**src/rtl/id_ex_stage_reg_pkg.sv**
```systemverilog
// Shared pipeline definitions: RV32I opcode constants, the control bundle
// carried from ID to EX, and the bubble value that makes EX a no-op.
package id_ex_stage_reg_pkg;

    localparam logic [6:0] OPC_JAL    = 7'b1101111;
    localparam logic [6:0] OPC_JALR   = 7'b1100111;
    localparam logic [6:0] OPC_BRANCH = 7'b1100011;
    localparam logic [6:0] OPC_LOAD   = 7'b0000011;
    localparam logic [6:0] OPC_STORE  = 7'b0100011;
    localparam logic [6:0] OPC_OP_IMM = 7'b0010011;
    localparam logic [6:0] OPC_OP     = 7'b0110011;
    localparam logic [6:0] OPC_LUI    = 7'b0110111;
    localparam logic [6:0] OPC_AUIPC  = 7'b0010111;

    typedef struct packed {
        logic [3:0] alu_op;
        logic       alu_src_a;
        logic       alu_src_b;
        logic       is_jump;
        logic       is_load;
        logic [3:0] d_mem_be;
        logic       d_mem_wen;
        logic       d_mem_read;
        logic       rf_we;
        logic [1:0] rw_src;
        logic [1:0] op_src;
    } ctrl_t;

    // D_MEM_WEN is active-low, so a bubble leaves it high.
    localparam ctrl_t CTRL_BUBBLE = '{
        alu_op:     4'd0,
        alu_src_a:  1'b0,
        alu_src_b:  1'b0,
        is_jump:    1'b0,
        is_load:    1'b0,
        d_mem_be:   4'd0,
        d_mem_wen:  1'b1,
        d_mem_read: 1'b0,
        rf_we:      1'b0,
        rw_src:     2'd0,
        op_src:     2'd0
    };

    function automatic logic uses_rs1(input logic [6:0] opc);
        return (opc == OPC_JALR)  || (opc == OPC_BRANCH) || (opc == OPC_LOAD) ||
               (opc == OPC_STORE) || (opc == OPC_OP_IMM) || (opc == OPC_OP);
    endfunction

    function automatic logic uses_rs2(input logic [6:0] opc);
        return (opc == OPC_BRANCH) || (opc == OPC_STORE) || (opc == OPC_OP);
    endfunction

    function automatic logic is_known_opcode(input logic [6:0] opc);
        return uses_rs1(opc) || (opc == OPC_JAL) || (opc == OPC_LUI) || (opc == OPC_AUIPC);
    endfunction

endpackage

```
**src/rtl/id_ex_stage_reg_hazard_detect.sv**
```systemverilog
// Load-use hazard detection between the instruction in ID and a load in EX.
// Purely combinational; a flush masks the stall because ID is wrong-path anyway.
module id_ex_stage_reg_hazard_detect
    import id_ex_stage_reg_pkg::*;
(
    input  logic [6:0] opcode,
    input  logic [4:0] rs1,
    input  logic [4:0] rs2,
    input  logic       valid_id,
    input  logic       valid_ex,
    input  logic       is_load_ex,
    input  logic [4:0] rd_ex,
    input  logic       flush,
    output logic       load_use,
    output logic       stall
);

    logic rs1_hit;
    logic rs2_hit;

    always_comb begin
        rs1_hit  = uses_rs1(opcode) && (rs1 == rd_ex);
        rs2_hit  = uses_rs2(opcode) && (rs2 == rd_ex);
        load_use = valid_ex && is_load_ex && (rd_ex != 5'd0) && valid_id && (rs1_hit || rs2_hit);
        stall    = load_use && !flush;
    end

endmodule

```
**src/rtl/id_ex_stage_reg.sv**
```systemverilog
// ID/EX pipeline register with load-use bubble insertion, redirect squash,
// unknown-opcode side-effect suppression and saturating hazard counters.
module id_ex_stage_reg
    import id_ex_stage_reg_pkg::*;
#(
    parameter int CNT_W = 16
)
(
    input  logic             CLK,
    input  logic             RSTn,
    input  logic [31:0]      INSTR_IFID,
    input  logic [31:0]      PC_IFID,
    input  logic             valid_IFID,
    input  logic [3:0]       ALUOp_IFID,
    input  logic             ALUSrcA_IFID,
    input  logic             ALUSrcB_IFID,
    input  logic             isJump_IFID,
    input  logic             isLoad_IFID,
    input  logic [3:0]       D_MEM_BE_IFID,
    input  logic             D_MEM_WEN_IFID,
    input  logic             D_MemRead_IFID,
    input  logic             RF_WE_IFID,
    input  logic [1:0]       RWSrc_IFID,
    input  logic [1:0]       OPSrc_IFID,
    input  logic             flush,
    output logic [3:0]       ALUOp_IDEX,
    output logic             ALUSrcA_IDEX,
    output logic             ALUSrcB_IDEX,
    output logic             isJump_IDEX,
    output logic             isLoad_IDEX,
    output logic [3:0]       D_MEM_BE_IDEX,
    output logic             D_MEM_WEN_IDEX,
    output logic             D_MemRead_IDEX,
    output logic             RF_WE_IDEX,
    output logic [1:0]       RWSrc_IDEX,
    output logic [1:0]       OPSrc_IDEX,
    output logic [31:0]      PC_IDEX,
    output logic [4:0]       rs1_IDEX,
    output logic [4:0]       rs2_IDEX,
    output logic [4:0]       rd_IDEX,
    output logic             valid_IDEX,
    output logic             stall,
    output logic [CNT_W-1:0] bubble_cnt,
    output logic [CNT_W-1:0] flush_cnt
);

    logic [6:0]       opcode;
    logic [4:0]       rs1;
    logic [4:0]       rs2;
    logic [4:0]       rd;
    logic             load_use;
    logic             unused_instr_bits;
    ctrl_t            ctrl_in;
    ctrl_t            ctrl_q;
    logic [31:0]      pc_q;
    logic [4:0]       rs1_q;
    logic [4:0]       rs2_q;
    logic [4:0]       rd_q;
    logic             valid_q;
    logic [CNT_W-1:0] bubble_q;
    logic [CNT_W-1:0] flush_q;

    assign opcode            = INSTR_IFID[6:0];
    assign rd                = INSTR_IFID[11:7];
    assign rs1               = INSTR_IFID[19:15];
    assign rs2               = INSTR_IFID[24:20];
    assign unused_instr_bits = ^{INSTR_IFID[31:25], INSTR_IFID[14:12]};

    id_ex_stage_reg_hazard_detect u_hazard (
        .opcode     (opcode),
        .rs1        (rs1),
        .rs2        (rs2),
        .valid_id   (valid_IFID),
        .valid_ex   (valid_q),
        .is_load_ex (ctrl_q.is_load),
        .rd_ex      (rd_q),
        .flush      (flush),
        .load_use   (load_use),
        .stall      (stall)
    );

    // Unknown opcodes still flow down the pipe but must not write state.
    always_comb begin
        ctrl_in = '{
            alu_op:     ALUOp_IFID,
            alu_src_a:  ALUSrcA_IFID,
            alu_src_b:  ALUSrcB_IFID,
            is_jump:    isJump_IFID,
            is_load:    isLoad_IFID,
            d_mem_be:   D_MEM_BE_IFID,
            d_mem_wen:  D_MEM_WEN_IFID,
            d_mem_read: D_MemRead_IFID,
            rf_we:      RF_WE_IFID,
            rw_src:     RWSrc_IFID,
            op_src:     OPSrc_IFID
        };
        if (!is_known_opcode(opcode)) begin
            ctrl_in.rf_we      = 1'b0;
            ctrl_in.d_mem_read = 1'b0;
            ctrl_in.d_mem_wen  = 1'b1;
        end
    end

    always_ff @(posedge CLK or negedge RSTn) begin
        if (!RSTn) begin
            ctrl_q  <= CTRL_BUBBLE;
            pc_q    <= '0;
            rs1_q   <= '0;
            rs2_q   <= '0;
            rd_q    <= '0;
            valid_q <= 1'b0;
        end else if (flush || load_use || !valid_IFID) begin
            ctrl_q  <= CTRL_BUBBLE;
            pc_q    <= '0;
            rs1_q   <= '0;
            rs2_q   <= '0;
            rd_q    <= '0;
            valid_q <= 1'b0;
        end else begin
            ctrl_q  <= ctrl_in;
            pc_q    <= PC_IFID;
            rs1_q   <= rs1;
            rs2_q   <= rs2;
            rd_q    <= rd;
            valid_q <= 1'b1;
        end
    end

    // A flush outranks a coincident load-use, so only one counter moves per edge.
    always_ff @(posedge CLK or negedge RSTn) begin
        if (!RSTn) begin
            bubble_q <= '0;
            flush_q  <= '0;
        end else if (flush) begin
            if (flush_q != '1) flush_q <= flush_q + CNT_W'(1);
        end else if (load_use) begin
            if (bubble_q != '1) bubble_q <= bubble_q + CNT_W'(1);
        end
    end

    assign ALUOp_IDEX     = ctrl_q.alu_op;
    assign ALUSrcA_IDEX   = ctrl_q.alu_src_a;
    assign ALUSrcB_IDEX   = ctrl_q.alu_src_b;
    assign isJump_IDEX    = ctrl_q.is_jump;
    assign isLoad_IDEX    = ctrl_q.is_load;
    assign D_MEM_BE_IDEX  = ctrl_q.d_mem_be;
    assign D_MEM_WEN_IDEX = ctrl_q.d_mem_wen;
    assign D_MemRead_IDEX = ctrl_q.d_mem_read;
    assign RF_WE_IDEX     = ctrl_q.rf_we;
    assign RWSrc_IDEX     = ctrl_q.rw_src;
    assign OPSrc_IDEX     = ctrl_q.op_src;
    assign PC_IDEX        = pc_q;
    assign rs1_IDEX       = rs1_q;
    assign rs2_IDEX       = rs2_q;
    assign rd_IDEX        = rd_q;
    assign valid_IDEX     = valid_q;
    assign bubble_cnt     = bubble_q;
    assign flush_cnt      = flush_q;

endmodule
```
**config.mk**
```make
export PLATFORM = asap7
export DESIGN_NAME = id_ex_stage_reg
export DESIGN_NICKNAME = d
export VERILOG_FILES = /design/src/rtl/id_ex_stage_reg_pkg.sv /design/src/rtl/id_ex_stage_reg_hazard_detect.sv /design/src/rtl/id_ex_stage_reg.sv
export SDC_FILE = /design/constraint.sdc
export NUM_CORES = 1
export LEC_CHECK = 0
export BUFFER_PORTS_ARGS = -buffer_cell BUFx4_ASAP7_75t_R
export CAP_MARGIN = 25
export CORE_UTILIZATION = 50
export CORNER = WC
export DETAILED_ROUTE_END_ITERATION = 12
export GPL_ROUTABILITY_DRIVEN = 0
export PLACE_DENSITY = 0.8
export SYNTH_ARGS = -nofsm -noshare
export SYNTH_HDL_FRONTEND = slang
export SYNTH_HIERARCHICAL = 1
export SYNTH_MINIMUM_KEEP_SIZE = 0
export SYNTH_SLANG_ARGS = --single-unit
```
**constraint.sdc**
```tcl
# times in ps, capacitances in fF
create_clock -name CLK -period 590 [get_ports CLK]
set_clock_uncertainty 5 [all_clocks]
set_input_delay 118 -clock CLK [delete_from_list [all_inputs] [get_ports CLK]]
set_output_delay 118 -clock CLK [all_outputs]
set_load 2 [all_outputs]
```
# Word-level counts from Yosys, hierarchy flattened
# Index checks and enable logic that the tools add are counted.
# word_totals
wordCells	66
register_bits	99
latchBits	0
output_inout_bits	100
mem_bits_rw	0
in_bits	87
n_memories	0
rom_bits	0
# op_classes
n_mul	0
n_addsub	2
bitwise	1
n_reduce_logical	25
div_mod_pow	0
eq_ne	13
muxes	7
order_cmp	0
n_shift	0
# ops
cell	count
adder 16 x 1 -> 16 bit, second input constant	2
two-way mux 32 bit	1
inequality test 16 bit, second input constant	2
== test 7 x 6 -> 1 bit, second input constant	3
== test 7 bit, second input constant	3
two-way mux 19 bit	1
two-way mux 5 bit	3
== test 7 x 5 -> 1 bit, second input constant	2
logical OR 1 bit	13
== test 5 bit	2
== test 7 x 2 -> 1 bit, second input constant	1
logical AND 1 bit	7
nonzero test 5 bit	1
two-way mux 3 bit	1
AND reduction 3 bit	1
logical NOT 1 bit	2
AND reduction 2 bit	1
two-way mux 1 bit	1
inverter 1 bit	1

# Depth between registers and ports, before layout
# logic_depth
ltp_word	12
depth_mapped	10
mapped_depth_nobuf	9

# By module
# Netlist, hierarchy kept.
# modules_own_cells
mod	area_per_inst_um2	instances	cells_per_inst	seq_area_each_um2
id_ex_stage_reg	60.522	1	384	37.529
id_ex_stage_reg_hazard_detect	3.047	1	26	0.000

# Worst setup path before layout
# Ideal clock, no wire load.
# synth_path
path_kind	reg2reg
from	reg rd_q[2] (netlist: rd_IDEX[2])
to	reg bubble_q[9] (netlist: bubble_cnt[9])
required_time_ps	550.7
setup_time_ps	34.3
path_stages_with_launch	11
slack_ps	43.4
n_path_buf	1
period_less_slack_ps	546.6
t_arrival_ps	507.2
cell_sequence	DFFASRHQNx1 INVx1 XNOR2x2 AND4x1 AO32x1 AND3x1 INVx1 OR3x1 BUFx3 OR4x1 XNOR2x2
# synth_between
elab_chain_len	5
elab_cells_between_ends	10
cone_classes	eq/ne: 2; reduce/logical: 8
# synth_rtl
element	line	rtl
start, declared	id_ex_stage_reg.sv:58	logic [4:0] rd_q;
start signal, assigned	id_ex_stage_reg.sv:124	rd_q <= rd;
== test 5 bit, or another cell as far along	id_ex_stage_reg_hazard_detect.sv:22	rs1_hit = uses_rs1(opcode) && (rs1 == rd_ex);
logical AND 1 bit (on tied branches)	id_ex_stage_reg_hazard_detect.sv:22, id_ex_stage_reg_hazard_detect.sv:23, id_ex_stage_reg_hazard_detect.sv:24	
logical OR 1 bit or logical AND 1 bit (tied branches)	id_ex_stage_reg_hazard_detect.sv:24	load_use = valid_ex && is_load_ex && (rd_ex != 5'd0) && valid_id && (rs1_hit || rs2_hit);
logical AND 1 bit *	id_ex_stage_reg_hazard_detect.sv:24	
net load_use	id_ex_stage_reg.sv:51	logic load_use;
AND reduction 3 bit (no line) *	n/a	
end signal, assigned	id_ex_stage_reg.sv:137	if (bubble_q != '1) bubble_q <= bubble_q + CNT_W'(1);
end, declared	id_ex_stage_reg.sv:60	logic [CNT_W-1:0] bubble_q;
# The timed path passes the listed nets; every way through them passes the cells marked *.
# A chain may end at the register's enable or synchronous reset.

# Final worst setup path
# layout_path
from	reg rd_q[2] (netlist: rd_IDEX[2])
to	out stall
# layout_between
elab_chain_len	5
elab_cells_between_ends	10
cone_classes	eq/ne: 2; reduce/logical: 8
# layout_rtl
element	line	rtl
== test 5 bit, or another cell as far along	id_ex_stage_reg_hazard_detect.sv:22	
logical AND 1 bit (on tied branches)	id_ex_stage_reg_hazard_detect.sv:22, id_ex_stage_reg_hazard_detect.sv:23, id_ex_stage_reg_hazard_detect.sv:24	
logical OR 1 bit or logical AND 1 bit (tied branches)	id_ex_stage_reg_hazard_detect.sv:24	
logical AND 1 bit *	id_ex_stage_reg_hazard_detect.sv:24	
logical AND 1 bit *	id_ex_stage_reg_hazard_detect.sv:25	stall = load_use && !flush;
end, declared	id_ex_stage_reg.sv:42	output logic stall,
# Mark *: on every way between the ends. The rest lies on a longest branch, timed or not.

==> impl_metrics.py <==
metrics = {
    "critical_path": {
        "crit_slowest_cell": "DFFASRHQNx1",
        "end_kind": "output port",
        "cp.required_ps": 467,
        "timing.critical_path.slowest_cell_delay_ps": 91,
        "crit_path_start_kind": "register",
        "path_delay_family": "simple AND/OR/NAND/NOR gates",
        "path_cells": "INVx1 > XNOR2x2 > AND4x1 > AO32x1 > AND4x2 > BUFx4",
        "critPathBufInv": 2,
        "crit_fanout": 4,
        "arrival_ps": 445,
        "worstSetupPathType": "register to output port",
    },
    "sta": {
        "rsz0062_at_grt": "no",
        "finalMaxSlewViolations": 0,
        "period_minus_slack_ps": 568,
        "hold-worst-slack_ps": 42.6,
        "fin_crit_sh": 0.962,
        "setup_viol": 0,
        "clock.fmax_ghz": 1.76,
        "fin_ws_ps": 22.2,
        "setup_tns_ps": 0,
        "finalHoldViolations": 0,
        "tightest_slew_ps": 275,
        "slew_headroom": 0.139,
    },
    "clock_network": {
        "root_buffer": "BUFx4",
        "hold_buffers": 0,
        "clockBufferDepth": 2,
        "cts_buffers": 9,
        "htreeDepth": 3,
        "postCtsSetupBuffers": 0,
        "clk_pin_slew_worst_paths_ps": 40,
        "clk_latency_ps": 96,
        "ctsResizeCount": 0,
        "cts_tree": "built",
        "cts.sinks": 99,
    },
    "status": {
        "outcome": "finished clean",
    },
    "finish": {
        "n_antenna_cell": 0,
        "design_area_um2": 89.4,
        "nFillCells": 662,
        "syn_to_final_growth_pct": 40.7,
        "final_core_util": 0.719,
        "drive_above_1_share": 0.444,
        "finalNonFillerCells": 775,
        "fin_nets": 777,
    },
    "yosys": {
        "seq_area_frac_synth": 0.590,
        "syn_area_um2": 63.6,
        "ys_ff_latch": 99,
        "synthAdderAreaFrac": 0,
        "synthSimpleGateAreaFrac": 0.209,
        "synth_cell_type_count": 31,
        "synth_compound_area_frac": 0.0408,
        "yosysTopAreaCell": "DFFASRHQNx1",
        "synth_comb_area_leader": "simple AND/OR/NAND/NOR gates",
        "synth-xor-area-share": 0.0695,
        "synth_top_area_frac": 0.590,
        "syn_inst": 410,
        "yosysWarnings": 33,
        "synth_area_leaders": "DFFASRHQNx1 59%, AND2x2 9.2%, INVx1 7.4%",
        "syn_avg_cell_area_um2": 0.155,
    },
    "drt": {
        "detail_route.iter0.violations": 49,
        "first_pass_iters": 3,
        "drc": 0,
        "routedWlPerCell_um": 1.68,
        "viasPerCell": 5.66,
        "drt-total-wl_um": 1300,
        "vias": 4384,
        "drtAntennaViolNets": 0,
    },
    "global_route": {
        "grt_overflow_total": 0,
        "grt_pass1_wl_um": 2100,
        "grt_util_m3": 0.181,
        "grt_pass1_vias": 4396,
        "top_usage_layer": "M3",
        "grtUsagem2": 0.155,
        "use_m4": 0.0917,
        "grt_max_degree": 67,
        "grt.total_usage": 0.0940,
    },
    "worst_hold_path": {
        "min_path_type": "primary input to asynchronous set/reset pin",
    },
    "power_and_ir_drop": {
        "power_mw": 0.308,
        "max-vdd-ir-drop_mv": 2.60,
        "leakage_nw": 1040,
        "power-per-cell-area_nw_per_um2": 3440,
    },
    "place": {
        "place_inst": 761,
        "place_ws_ps": 6.35,
        "io_buffer_count": 176,
        "place_area_um2": 87.9,
        "dp_hpwl_um": 1070,
    },
    "die": {
        "die_w_um": 13.3,
        "die_y_um": 13.3,
        "row_count": 41,
        "io_pins": 187,
        "dieArea_um2": 176,
        "fp.coreArea_um2": 124,
        "initial_utilization": 0.511,
    },
    "job": {
        "cap_violations": 0,
    },
}
-- report_power, final --
group	total [mW]	leakage (nW)	switching [mW]	internal [mW]
registers	0.135	214	0.0103	0.125
logic	0.0892	795	0.0384	0.0500
clock network	0.0828	27.0	0.0489	0.0339
-- cell usage after synthesis --
master       instances
INVx1              108
DFFASRHQNx1         99
AND2x2              67
XNOR2x2             21
OR4x1               15
OR3x1               12
BUFx2                9
NOR2x1               9
OA21x2               8
OR2x2                7
OR5x1                7
NAND2x1              6
XNOR2x1              6
AND3x1               5
AND4x1               5
OA211x2              5
AOI21x1              3
NOR3x1               3
AO21x1               2
OAI21x1              2
AND4x2               1
AO32x1               1
AOI211x1             1
AOI22x1              1
BUFx3                1
BUFx6f               1
INVx2                1
NAND3x1              1
NOR3x2               1
OR5x2                1
TIEHIx1              1
-- per-layer routing --
layer	wire length [um]	vias up
M2	360	2279
M1	-	1682
M5	89	0
M3	611	319
M4	239	104
M7	0	-
M6	0	0
-- state kept, by name, summed over array words and instances, names as in the netlist, 2 cells and up --
name and flops:
D_MEM_BE_IDEX 4, PC_IDEX 32, rs1_IDEX 5, rs2_IDEX 5
ALUOp_IDEX 4, RWSrc_IDEX 2, flush_cnt 16, rd_IDEX 5
bubble_cnt 16, OPSrc_IDEX 2
-- final cells by class --
type	instances	area [um2]	area share
sequential	99	37.5	0.420
clock buffer	11	1.30	0.0145
tap	82	2.39	0.0267
inverter	109	4.78	0.0535
multi-input combinational	190	20.3	0.227
timing repair buffer	182	18.5	0.207
clock inverter	3	0.277	0.00310
tie	99	4.33	0.0484
-- placed cells by master (no fill, tap or decap), types with 3 or more instances in the layout --
cell         instances
AND2x2              67
AND3x1               5
AND4x1               5
AOI21x1              3
BUFx2                3
BUFx4              185
DFFASRHQNx1         99
INVx1              108
NAND2x1              6
NOR2x1               9
NOR3x1               3
OA211x2              5
OA21x2               8
OR2x2                7
OR3x1               12
OR4x1               15
OR5x1                7
TIEHIx1             99
XNOR2x1              6
XNOR2x2             21
-- kinds of logic (layout without fill, tap and decap cells) --
family / after synthesis / after routing
xor gates and xnor gates: 27 / 27
AOI/OAI and AO/OA: 23 / 23
DFF: 99 / 99
buffers and inverters: 120 / 305
and+or+nand+nor: 140 / 140
other: 1 / 99
-- worst paths after layout --
check / from / cells past startpoint / slack [ps] / endpoint
max in group asynchronous: RSTn / 2 / 330 / rs2_IDEX[2]
hold / removal: RSTn / 1 / 43 / bubble_cnt[11]
setup reg to reg: rd_IDEX[2] / 10 / 22 / PC_IDEX[19]
min in group CLK: D_MEM_BE_IFID[0] / 2 / 49 / D_MEM_BE_IDEX[0]
hold reg to reg: bubble_cnt[4] / 1 / 86 / bubble_cnt[4]
setup / recovery: rd_IDEX[2] / 6 / 22 / stall
-- worst register-to-register path, stage by stage (launching register included) --
cell and delay (ps):
DFFASRHQNx1 91, INVx1 37, XNOR2x2 63, AND4x1 26
AO32x1 51, AND3x1 32, INVx1 19, BUFx3 35
AND3x1 47, BUFx5 70, AND2x2 65
(Power assumes the default switching activity.)
